### src/rtl/sync_edge_det_multi.sv
// Multi-channel async input capture: synchroniser, glitch filter,
// mode-selectable edge detector, sticky flag and saturating counter.
module sync_edge_det_multi #(
  parameter int CH       = 4,
  parameter int SYNC_STG = 2,
  parameter int FILT_CYC = 1,
  parameter int CNT_W    = 8
) (
  input  logic                clk,
  input  logic                rstn,
  input  logic [CH-1:0]       sig_in,
  input  logic [1:0]          mode,
  input  logic [CH-1:0]       clr,
  output logic [CH-1:0]       sig_sync,
  output logic [CH-1:0]       pulse,
  output logic [CH-1:0]       sticky,
  output logic [CH*CNT_W-1:0] evt_cnt
);

  localparam int FW = $clog2(FILT_CYC) + 1;
  localparam logic [FW-1:0] FC_LAST = FW'(FILT_CYC - 1);

  typedef enum logic [1:0] {
    M_RISE = 2'b00,
    M_FALL = 2'b01,
    M_BOTH = 2'b10,
    M_OFF  = 2'b11
  } mode_e;

  mode_e mode_s;
  assign mode_s = mode_e'(mode);

  for (genvar i = 0; i < CH; i++) begin : g_ch
    logic [SYNC_STG-1:0] sync_q, sync_d;
    logic [FW-1:0]       fc_q, fc_d;
    logic                flt_q, flt_d;
    logic                flt_dly_q;
    logic                stk_q, stk_d;
    logic [CNT_W-1:0]    cnt_q, cnt_d;
    logic                sq;
    logic                rise, fall;
    logic                pls;

    assign sq = sync_q[SYNC_STG-1];

    // Filtered level only moves after FILT_CYC consecutive mismatches.
    always_comb begin
      sync_d = {sync_q[SYNC_STG-2:0], sig_in[i]};
      fc_d   = '0;
      flt_d  = flt_q;
      if (sq != flt_q) begin
        if (fc_q == FC_LAST) begin
          flt_d = sq;
        end else begin
          fc_d = fc_q + FW'(1);
        end
      end
    end

    assign rise = flt_q & ~flt_dly_q;
    assign fall = ~flt_q & flt_dly_q;

    always_comb begin
      pls = 1'b0;
      unique case (mode_s)
        M_RISE: pls = rise;
        M_FALL: pls = fall;
        M_BOTH: pls = rise | fall;
        M_OFF:  pls = 1'b0;
      endcase
    end

    // A pulse coinciding with clr still records the event.
    always_comb begin
      stk_d = pls | (stk_q & ~clr[i]);
      cnt_d = cnt_q;
      if (clr[i]) begin
        cnt_d = pls ? CNT_W'(1) : '0;
      end else if (pls && (cnt_q != '1)) begin
        cnt_d = cnt_q + CNT_W'(1);
      end
    end

    always_ff @(posedge clk) begin
      if (!rstn) begin
        sync_q    <= '0;
        fc_q      <= '0;
        flt_q     <= 1'b0;
        flt_dly_q <= 1'b0;
        stk_q     <= 1'b0;
        cnt_q     <= '0;
      end else begin
        sync_q    <= sync_d;
        fc_q      <= fc_d;
        flt_q     <= flt_d;
        flt_dly_q <= flt_q;
        stk_q     <= stk_d;
        cnt_q     <= cnt_d;
      end
    end

    assign sig_sync[i]             = flt_q;
    assign pulse[i]                = pls;
    assign sticky[i]               = stk_q;
    assign evt_cnt[i*CNT_W +: CNT_W] = cnt_q;
  end

endmodule
### config.mk
export PLATFORM = asap7
export DESIGN_NAME = sync_edge_det_multi
export DESIGN_NICKNAME = d
export VERILOG_FILES = /design/src/rtl/sync_edge_det_multi.sv
export SDC_FILE = /design/constraint.sdc
export NUM_CORES = 1
export LEC_CHECK = 0
export BUFFER_PORTS_ARGS = -buffer_cell BUFx2_ASAP7_75t_R
export CAP_MARGIN = 40
export CORE_MARGIN = 1.5
export CORE_UTILIZATION = 30
export CORNER = TC
export DETAILED_ROUTE_END_ITERATION = 7
export SYNTH_ARGS = -nofsm -noshare
export SYNTH_HDL_FRONTEND = slang
export SYNTH_SLANG_ARGS = --single-unit
export TNS_END_PERCENT = 30
### constraint.sdc
# times in ps, capacitances in fF
create_clock -name clk -period 335 [get_ports clk]
set_input_delay 33.5 -clock clk [delete_from_list [all_inputs] [get_ports clk]]
set_output_delay 33.5 -clock clk [all_outputs]
set_load 1 [all_outputs]
==> flow_metrics.tcl, run 1 <==
set metrics [dict create \
    run_status "completed" \
    cap_violations 0 \
    vias 2497 \
    clk_latency_ps 62 \
    rsz0062_at_grt "false" \
    crit_type "register to register" \
    die-area_um2 198 \
    use_m3_pct 7.60 \
    final_area_um2 43.4 \
    antenna_cells 0 \
    setup_viol 0 \
    crit_path_start_kind "register" \
    num_rows 40 \
    ys_ff_latch 56 \
    post-cts-setup-buffers 0 \
    arrival_ps 336 \
    r2r_cells 5 \
    intPower_mw 0.249 \
    globalRoute.busiestLayer "M2" \
    grt-ovfl-total 0 \
    p_comb_share_pct 9.8 \
    p_sw_mw 0.0912 \
    crit_end "g_ch[3].cnt_q[1]$_SDFFE_PN0P_" \
    period_share_pct 84.6 \
    layout-drive-gt1-share_pct 41.8 \
    seqPwrFrac_pct 59.9 \
    cts_resized 0 \
    wl_per_cell_um 1.52 \
    ctsLongestPathBuffers 2 \
    leakagePower_nw 39.9 \
    use_m2_pct 9.04 \
    drc 0 \
    dr_wl_m3_um 292 \
    finalHoldViolCount 0 \
    track_usage_pct 4.23 \
    startpoint "g_ch[3].cnt_q[2]$_SDFFE_PN0P_" \
    r2r_setup_slack_ps 52 \
    dp_hpwl_um 504 \
    grt_pass1_wl_um 1080 \
    fmax_ghz 3.53 \
    grt_max_degree 26 \
    final_common_cell "BUFx2" \
    drv_slew 0 \
    grt_pass1_vias 2414 \
    m2_length_um 273 \
    nNetsFinal 365 \
    use_m4_pct 2.61 \
    p_sw_share_pct 26.8 \
    synth.distinct_cells 30 \
    die_h_um 14.1 \
    areaGrowthSynthToFinish_pct 18.0 \
    cts_tree "done" \
    worst_ep_required_time_ps 388 \
    power.density_nw_per_um2 7840 \
    root_buffer "BUFx4" \
    path_max_fanout 6 \
    route.m4.wl_um 62 \
    clock_sinks 56 \
    placed_cell_area_um2 41.8 \
    clk_pin_slew_ps 32 \
    h-tree-depth 2 \
    rr_startpoint "g_ch[3].cnt_q[2]$_SDFFE_PN0P_" \
    drtIter0Drc 36 \
    holdBufCountCts 9 \
    fp.dieW_um 14.1 \
    yosys_warnings 1 \
    core_area_um2 119 \
    syn_area_per_cell_um2 0.124 \
    tightest_slew_ps 94.0 \
    final_cell_mix "BUFx2 (66), DFFHQNx1 (56), INVx1 (54)" \
    worstSetupEndpointType "register" \
    viasPerCell 5.75 \
    slew_headroom_pct 70.6 \
    wl_um 659 \
    pin_count 56 \
    ys_seq_area_share_pct 44.4 \
    hold_class "input pin to register" \
    clkPwrFrac_pct 30.2 \
    firstDrtPassIters 2 \
    clock_skew_ps 4.56 \
    portBuffers 55 \
    postSynthCellCount 296 \
    ant_nets 0 \
    numCtsBuffers 5 \
    finalSetupTns_ps 0 \
    r2r-end "g_ch[3].cnt_q[1]$_SDFFE_PN0P_" \
    routabilityCongestion 0.490 \
    initial_core_util_pct 30.9 \
    synth_area_um2 36.8 \
    period_minus_slack_ps 283 \
    vdd_drop_max_uv 3040 \
]
==> state kept, by name (all words and copies together) (netlist names) <==
register        flops
g_ch.flt_dly_q      4
g_ch.stk_q          4
g_ch.flt_q          4
g_ch.fc_q           4
g_ch.sync_q         8
g_ch.cnt_q         32
==> cell type report <==
class	count	area, um^2
Fill cell	580	75.6
Multi-Input combinational cell	163	16.3
Sequential cell	56	16.3
Timing Repair Buffer	68	4.99
Inverter	55	2.42
Tap cell	80	2.33
Clock buffer	5	0.510
Clock inverter	3	0.277
Tie cell	4	0.175
==> routing by layer <==
layer  share of wire [%]  up-vias
M6                     0        0
M5                   4.7        0
M1                     -     1065
M3                    44      100
M7                     0        -
M4                   9.4       34
M2                    41     1298
==> synthesized netlist by cell type (all sizes together) <==
| cell type | number | share of area (%) |
|---|---|---|
| OR4 | 5 | 1.4 |
| AOI21 | 4 | 1.3 |
| INV | 55 | 6.6 |
| AOI211 | 1 | 0.48 |
| AND4 | 2 | 0.56 |
| OAI21 | 14 | 4.4 |
| AO32 | 2 | 0.63 |
| NAND2 | 12 | 2.9 |
| TIELO | 1 | 0.12 |
| OA22 | 3 | 1.2 |
| NOR2 | 13 | 3.1 |
| XNOR2 | 2 | 0.91 |
| OA211 | 17 | 5.4 |
| OA21 | 15 | 4.2 |
| AO21 | 4 | 0.95 |
| OR5 | 2 | 0.63 |
| OA222 | 1 | 0.48 |
| AO22 | 1 | 0.36 |
| OR2 | 10 | 2.4 |
| BUF | 21 | 4.4 |
| DFFHQN | 56 | 44 |
| OR3 | 21 | 5.0 |
| AO33 | 1 | 0.40 |
| AND3 | 11 | 2.6 |
| AND2 | 22 | 5.2 |
==> worst max-delay path, cell delays in order (launching register included) <==
cell	delay [ps]
DFFHQNx1	70
OR4x2	54
OR3x1	42
OR3x1	39
AOI21x1	28
OA222x2	41
==> cell families after synthesis <==
family                    share of synthesized area, %
and+or+nand+nor                                   23.8
buffers and inverters                             11.0
AOI/OAI and AO/OA                                 19.8
DFF                                               44.4
xor gates and xnor gates                         0.912
other                                            0.119
==> how the worst min path moves through the flow <==
stage,depth (start not counted),startpoint,endpoint
finish,2,rstn,g_ch[1].stk_q$_SDFF_PN0_
global route,2,rstn,g_ch[1].stk_q$_SDFF_PN0_
detailed placement,1,g_ch[2].cnt_q[7]$_SDFFE_PN0P_,g_ch[2].cnt_q[7]$_SDFFE_PN0P_
global placement,1,g_ch[2].cnt_q[7]$_SDFFE_PN0P_,g_ch[2].cnt_q[7]$_SDFFE_PN0P_
CTS,3,clr[2],g_ch[2].stk_q$_SDFF_PN0_
floorplan,1,sig_in[0],g_ch[0].sync_q[0]$_SDFF_PN0_
==> power groups by stage <==
stage	combinational (mW)	sequential [mW]	clock, mW
after floorplan	0.0259	0.212	0
after global placement	0.0316	0.212	0
after detailed placement	0.0317	0.213	0
after CTS	0.0336	0.204	0.106
after global routing	0.0359	0.204	0.111
final	0.0334	0.204	0.103
==> stage by stage <==
stage                     hold WS (ps)  instances  power [mW]  utilization (%)  setup slack, ps
after floorplan                   39.5        299       0.238                -             63.7
after global placement            53.0        415       0.244             35.1             52.8
after detailed placement          53.6        415       0.244             35.1             51.3
after CTS                        0.188        432       0.343             36.3             52.4
after global routing              2.56        434       0.351             36.5             39.8
final                             3.18        434       0.340             36.5             51.6
(Power assumes the default switching activity.)
==> run 2, diff against run 1 <==
--- a/config.mk
+++ b/config.mk
@@ -5,6 +5,7 @@
 export SDC_FILE = /design/constraint.sdc
 export NUM_CORES = 1
 export LEC_CHECK = 0
+export ABC_AREA = 1
 export BUFFER_PORTS_ARGS = -buffer_cell BUFx2_ASAP7_75t_R
 export CAP_MARGIN = 40
 export CORE_MARGIN = 1.5
==> constraint.sdc (replaced) <==
# times in ps, capacitances in fF
create_clock -name clk -period 250 [get_ports clk]
set_input_delay 25 -clock clk [delete_from_list [all_inputs] [get_ports clk]]
set_output_delay 25 -clock clk [all_outputs]
set_load 1 [all_outputs]
==> run 2 against run 1 <==
Clock power increased by 34%; power increased by 43%; combinational power increased by 120%; first-iteration DRC count decreased by 56%; via count increased by 17%.
==> flow_metrics.tcl, run 2 <==
set metrics [dict create \
    intPower_mw 0.358 \
    drc 0 \
    die-area_um2 227 \
    routabilityCongestion 0.499 \
    r2r_cells 8 \
    yosys_warnings 1 \
    ant_nets 0 \
    multi_input_area_um2 22.8 \
    seqPwrFrac_pct 56.6 \
    synth.distinct_cells 25 \
    nNetsFinal 462 \
    fp.dieW_um 15.1 \
    rsz0062_at_grt "true" \
    clock_sinks 56 \
    dr_wl_m3_um 391 \
    r2r_setup_slack_ps 22 \
    worst_ep_required_time_ps 225 \
    cp_cell_sequence "INVx2, NOR2x1, INVx1, OAI21x1, BUFx3" \
    track_usage_pct 4.32 \
    vias 2927 \
    portBuffers 55 \
    fmax_ghz 4.10 \
    synth.area.top_cells "DFFHQNx1 (37%), NAND2x1 (12%), AOI21x1 (11%), NOR2x1 (8.8%), OAI21x1 (8.0%)" \
    synth_top_area_share_pct 37.3 \
    final_cell_mix "INVx1 (67), BUFx2 (64), NAND2x1 (58)" \
    clk_pin_slew_ps 29 \
    arrival_ps 219 \
    pre_cts_slack_ps 13.3 \
    hold_class "input pin to register" \
    postSynthCellCount 365 \
    root_buffer "BUFx4" \
    p_sw_share_pct 26.6 \
    critPathSlowestCell "DFFHQNx1" \
    critPathMaxStageDelay_ps 67 \
    fill_cells 763 \
    ys_top_cells_by_count "INVx1 (68), NAND2x1 (58), DFFHQNx1 (56)" \
    grt-ovfl-total 0 \
    h-tree-depth 2 \
    clkPwrFrac_pct 28.3 \
    m2_length_um 312 \
    path_buf_inv 3 \
    route.m4.wl_um 54 \
    vdd_drop_max_uv 2820 \
    netlist.top_cell.by_area "DFFHQNx1" \
    worstSetupEndpointType "output pin" \
    core_area_um2 143 \
    grt_max_degree 16 \
    min_to "g_ch[1].cnt_q[6]$_SDFFE_PN0P_" \
    p_comb_share_pct 15.1 \
    slew_headroom_pct 70.3 \
    areaGrowthSynthToFinish_pct 21.5 \
    dp_hpwl_um 633 \
    finalHoldViolCount 0 \
    leakagePower_nw 45.6 \
    setup_viol 0 \
    cap_violations 0 \
    holdPathStages 4 \
    top_register "g_ch.cnt_q" \
    grt_pass1_vias 2909 \
    final_core_util_pct 37.1 \
    largest_reg_flops 32 \
    viasPerCell 5.44 \
    path_max_fanout 4 \
    synth_top_flop_cell "DFFHQNx1" \
    firstDrtPassIters 2 \
    wl_um 782 \
    numCtsBuffers 5 \
    use_m2_pct 8.85 \
    finalSetupTns_ps 0 \
    path_delay_family "flip-flops" \
    clock_skew_ps 3.89 \
    ys_ff_latch 56 \
    synth_most_common_cell "INVx1" \
    initial_core_util_pct 30.6 \
    top_regs "g_ch.cnt_q x32, g_ch.sync_q x8" \
    period_share_pct 97.5 \
    drtIter0Drc 16 \
    crit_path_start_kind "register" \
    p_sw_mw 0.129 \
    cts_tree "done" \
    drv_slew 0 \
    register_area_um2 16.4 \
    fin_ws_ps 6.22 \
    synth_area_um2 43.8 \
    use_m4_pct 1.44 \
    startpoint "g_ch[3].flt_q$_SDFFE_PN0P_" \
    hp-start "clr[1]" \
    rr_startpoint "g_ch[0].flt_q$_SDFFE_PN0P_" \
    power.density_nw_per_um2 9160 \
    num_rows 44 \
    grt_pass1_wl_um 1270 \
    ctsLongestPathBuffers 2 \
    r2r-end "g_ch[0].cnt_q[4]$_SDFFE_PN0P_" \
    use_m3_pct 9.08 \
    crit_type "register to output pin" \
    run_status "completed" \
    synthArstFlopShare_pct 0 \
    period_minus_slack_ps 244 \
    syn_area_per_cell_um2 0.120 \
    pin_count 56 \
    layout-drive-gt1-share_pct 29.6 \
    final_common_cell "INVx1" \
    antenna_cells 0 \
    clk_latency_ps 60 \
    globalRoute.busiestLayer "M3" \
    ys_seq_area_share_pct 37.3 \
    tightest_slew_ps 95.1 \
    die_h_um 15.1 \
    whs_ps 1.79 \
    wl_per_cell_um 1.45 \
]
run 2: through the flow:
step	power (mW)	cell area, um^2	instances
2_1_floorplan	0.338	43.9	368
3_3_place_gp	0.352	50.1	506
3_5_place_dp	0.352	50.1	506
4_1_cts	0.488	52.2	528
5_1_grt	0.503	53.1	538
6_report	0.487	53.1	538
run 2: power groups by stage:
stage	clock network, mW	registers [mW]	logic (mW)
after floorplan	0	0.287	0.0507
after global placement	0	0.287	0.0647
final	0.138	0.276	0.0735
after CTS	0.142	0.276	0.0703
after detailed placement	0	0.287	0.0652
after global routing	0.149	0.276	0.0782
run 2: worst max-delay path by stage:
stage,endpoint,cells after the start
3_3_place_gp,g_ch[3].cnt_q[1]$_SDFFE_PN0P_,6
2_1_floorplan,g_ch[3].cnt_q[1]$_SDFFE_PN0P_,6
5_1_grt,pulse[3],5
3_5_place_dp,g_ch[0].cnt_q[4]$_SDFFE_PN0P_,6
6_report,pulse[3],5
4_1_cts,pulse[2],5
run 2: layout make-up:
| type | count | area share (%) |
|---|---|---|
| multi-input cells | 218 | 42.8 |
| flip-flops and latches | 56 | 30.8 |
| repair buffers | 91 | 13.4 |
| inverters | 74 | 6.39 |
| well taps | 88 | 4.83 |
| clock buffers | 7 | 1.48 |
| tie cells | 4 | 0.329 |
run 2: cells by family (layout without fill, tap and decap cells):
family          count (synthesis)  count (layout)  share of synthesized area (%)
compound gates                 85              85                           22.3
xor+xnor                        2               2                          0.766
buf+inv                        90             172                           10.8
flops                          56              56                           37.3
other cells                     1               4                          0.100
simple gates                  131             131                           28.7
run 2: metal layers:
metal  part of all wire (%)  vias up
M2                       40     1507
M5                      2.9        0
M1                        -     1271
M4                      6.9       38
M6                        0        0
M7                        0        -
M3                       50      111
run 2: what timing repair did:
item                                    4_1_cts  5_1_grt
gates resized for setup                       5        3
setup buffers                                 5       10
pin swaps                                     0        2
hold endpoints to repair                      8        0
hold buffers                                 11        0
endpoints found under the setup margin        4        4
run 2: tightest hold or removal path: cells and delay by family:
kind            cells  cell delay [ps]
compound gates      2               21
simple gates        1               12
buf+inv             1               19
==> run 3, diff against run 2 <==
--- a/config.mk
+++ b/config.mk
@@ -12,6 +12,7 @@
 export CORE_UTILIZATION = 30
 export CORNER = TC
 export DETAILED_ROUTE_END_ITERATION = 7
+export PLACE_DENSITY = 0.53
 export SYNTH_ARGS = -nofsm -noshare
 export SYNTH_HDL_FRONTEND = slang
 export SYNTH_SLANG_ARGS = --single-unit
==> constraint.sdc (replaced) <==
# times in ps, capacitances in fF
create_clock -name clk -period 250 [get_ports clk]
set_input_delay 25 -clock clk [delete_from_list [all_inputs] [get_ports clk]]
set_output_delay 25 -clock clk [all_outputs]
set_load 10 [all_outputs]
==> run 3 against run 2 <==
Final cell count down 0.74%; register-to-register slack hardly changed; setup slack got worse by 4.3 ps; clock skew about the same.
==> flow_metrics.tcl, run 3 (synthesized netlist as in run 2, its figures left out) <==
set metrics [dict create \
    run_status "completed" \
    drc 0 \
    vias 2854 \
    finalHoldViolCount 0 \
    grt_pass1_wl_um 1300 \
    crit_type "register to output pin" \
    r2r_cells 7 \
    grt-ovfl-total 0 \
    cp_num_cells 4 \
    critPathMaxStageDelay_ps 73 \
    antenna_cells 0 \
    p_sw_share_pct 28.9 \
    cts_tree "done" \
    vdd_drop_max_uv 2800 \
    numCtsBuffers 5 \
    path_delay_family "flip-flops" \
    areaGrowthSynthToFinish_pct 21.1 \
    critPathSlowestCell "DFFHQNx2" \
    track_usage_pct 4.39 \
    clock_sinks 56 \
    cp_cell_sequence "NOR2x1, NAND2x1, OAI21x1, BUFx6f" \
    core_area_um2 143 \
    rr_startpoint "g_ch[1].flt_q$_SDFFE_PN0P_" \
    finalSetupTns_ps 0 \
    top_regs "g_ch.cnt_q x32, g_ch.sync_q x8" \
    ant_nets 0 \
    path_max_fanout 4 \
    viasPerCell 5.34 \
    num_rows 44 \
    die_h_um 15.1 \
    r2r_setup_slack_ps 21 \
    drv_slew 0 \
    setup_viol 0 \
    drtIter0Drc 14 \
    wl_per_cell_um 1.45 \
    tightest_slew_ps 92.6 \
    p_comb_share_pct 17.8 \
    leakagePower_nw 45.5 \
    initial_core_util_pct 30.6 \
    rsz0062_at_grt "true" \
    grt_max_degree 16 \
    min_to "g_ch[0].stk_q$_SDFF_PN0_" \
    slew_headroom_pct 71.1 \
    clock_skew_ps 3.88 \
    period_minus_slack_ps 248 \
    firstDrtPassIters 4 \
    top_register "g_ch.cnt_q" \
    final_cell_mix "INVx1 (66), BUFx2 (64), NAND2x1 (58)" \
    h-tree-depth 2 \
    fmax_ghz 4.03 \
    pin_count 56 \
    hold_class "input pin to register" \
    seqPwrFrac_pct 54.7 \
    crit_path_start_kind "register" \
    root_buffer "BUFx4" \
    hp-start "rstn" \
    clk_latency_ps 60 \
    dp_hpwl_um 630 \
    final_common_cell "INVx1" \
    cap_violations 0 \
    p_sw_mw 0.146 \
    wl_um 772 \
    portBuffers 55 \
    grt_pass1_vias 2882 \
    period_share_pct 99.2 \
    clk_pin_slew_ps 30 \
    layout-drive-gt1-share_pct 28.9 \
    clkPwrFrac_pct 27.5 \
    fp.dieW_um 15.1 \
    nNetsFinal 458 \
    largest_reg_flops 32 \
    worstSetupEndpointType "output pin" \
    power.density_nw_per_um2 9500 \
    routabilityCongestion 0.504 \
    die-area_um2 227 \
    intPower_mw 0.357 \
    whs_ps 2.09 \
    ctsLongestPathBuffers 2 \
    arrival_ps 223 \
    holdPathStages 2 \
    path_buf_inv 1 \
    worst_ep_required_time_ps 225 \
    r2r-end "g_ch[1].cnt_q[1]$_SDFFE_PN0P_" \
]
[run 3: power groups by stage]
stage	registers, mW	clock network, mW	logic (mW)
2_1_floorplan	0.287	0	0.0672
3_3_place_gp	0.287	0	0.0814
3_5_place_dp	0.287	0	0.0816
4_1_cts	0.275	0.144	0.0903
5_1_grt	0.276	0.151	0.0946
6_report	0.275	0.138	0.0896
[run 3: worst max path at each step]
stage	slack, ps	endpoint	start
floorplan	22	g_ch[3].cnt_q[1]$_SDFFE_PN0P_	g_ch[3].cnt_q[0]$_SDFFE_PN0P_
global placement	16	g_ch[3].cnt_q[1]$_SDFFE_PN0P_	mode[0]
detailed placement	14	g_ch[1].cnt_q[3]$_SDFFE_PN0P_	g_ch[1].flt_q$_SDFFE_PN0P_
CTS	-7	pulse[3]	g_ch[3].flt_q$_SDFFE_PN0P_
global route	-9	pulse[1]	g_ch[1].flt_q$_SDFFE_PN0P_
finish	2	pulse[1]	g_ch[1].flt_q$_SDFFE_PN0P_
[run 3: area by class of cell]
| class | count | area, um^2 |
|---|---|---|
| Inverter | 74 | 3.41 |
| Tie cell | 4 | 0.175 |
| Timing Repair Buffer | 87 | 6.93 |
| Sequential cell | 56 | 16.3 |
| Clock buffer | 7 | 0.787 |
| Fill cell | 757 | 90.1 |
| Multi-Input combinational cell | 218 | 22.8 |
| Tap cell | 88 | 2.57 |
[run 3: through the flow]
stage	utilization [%]	area, um^2	cells	worst slack [ps]	power (mW)
after floorplan	-	43.9	368	21.8	0.355
after global placement	35.0	50.1	506	16.2	0.368
after detailed placement	35.0	50.1	506	14.0	0.369
after CTS	36.9	52.8	532	-7.20	0.510
after global routing	37.0	53.0	534	-9.12	0.521
final	37.0	53.0	534	1.96	0.503
[run 3: metal layers]
layer  global-route usage [%]  wire length [um]
M7                          0                 0
M6                          0                 0
M5                       1.31                24
M4                       1.58                43
M3                       8.92               381
M2                       9.44               322
[run 3: timing repair]
| action | CTS | global route |
|---|---|---|
| resized for setup | 16 | 1 |
| hold endpoints to repair | 9 | 0 |
| cloned | 0 | 0 |
| endpoints found under the setup margin | 4 | 4 |
| hold buffers | 12 | 0 |
| pin swaps | 0 | 2 |
| setup buffers | 7 | 2 |
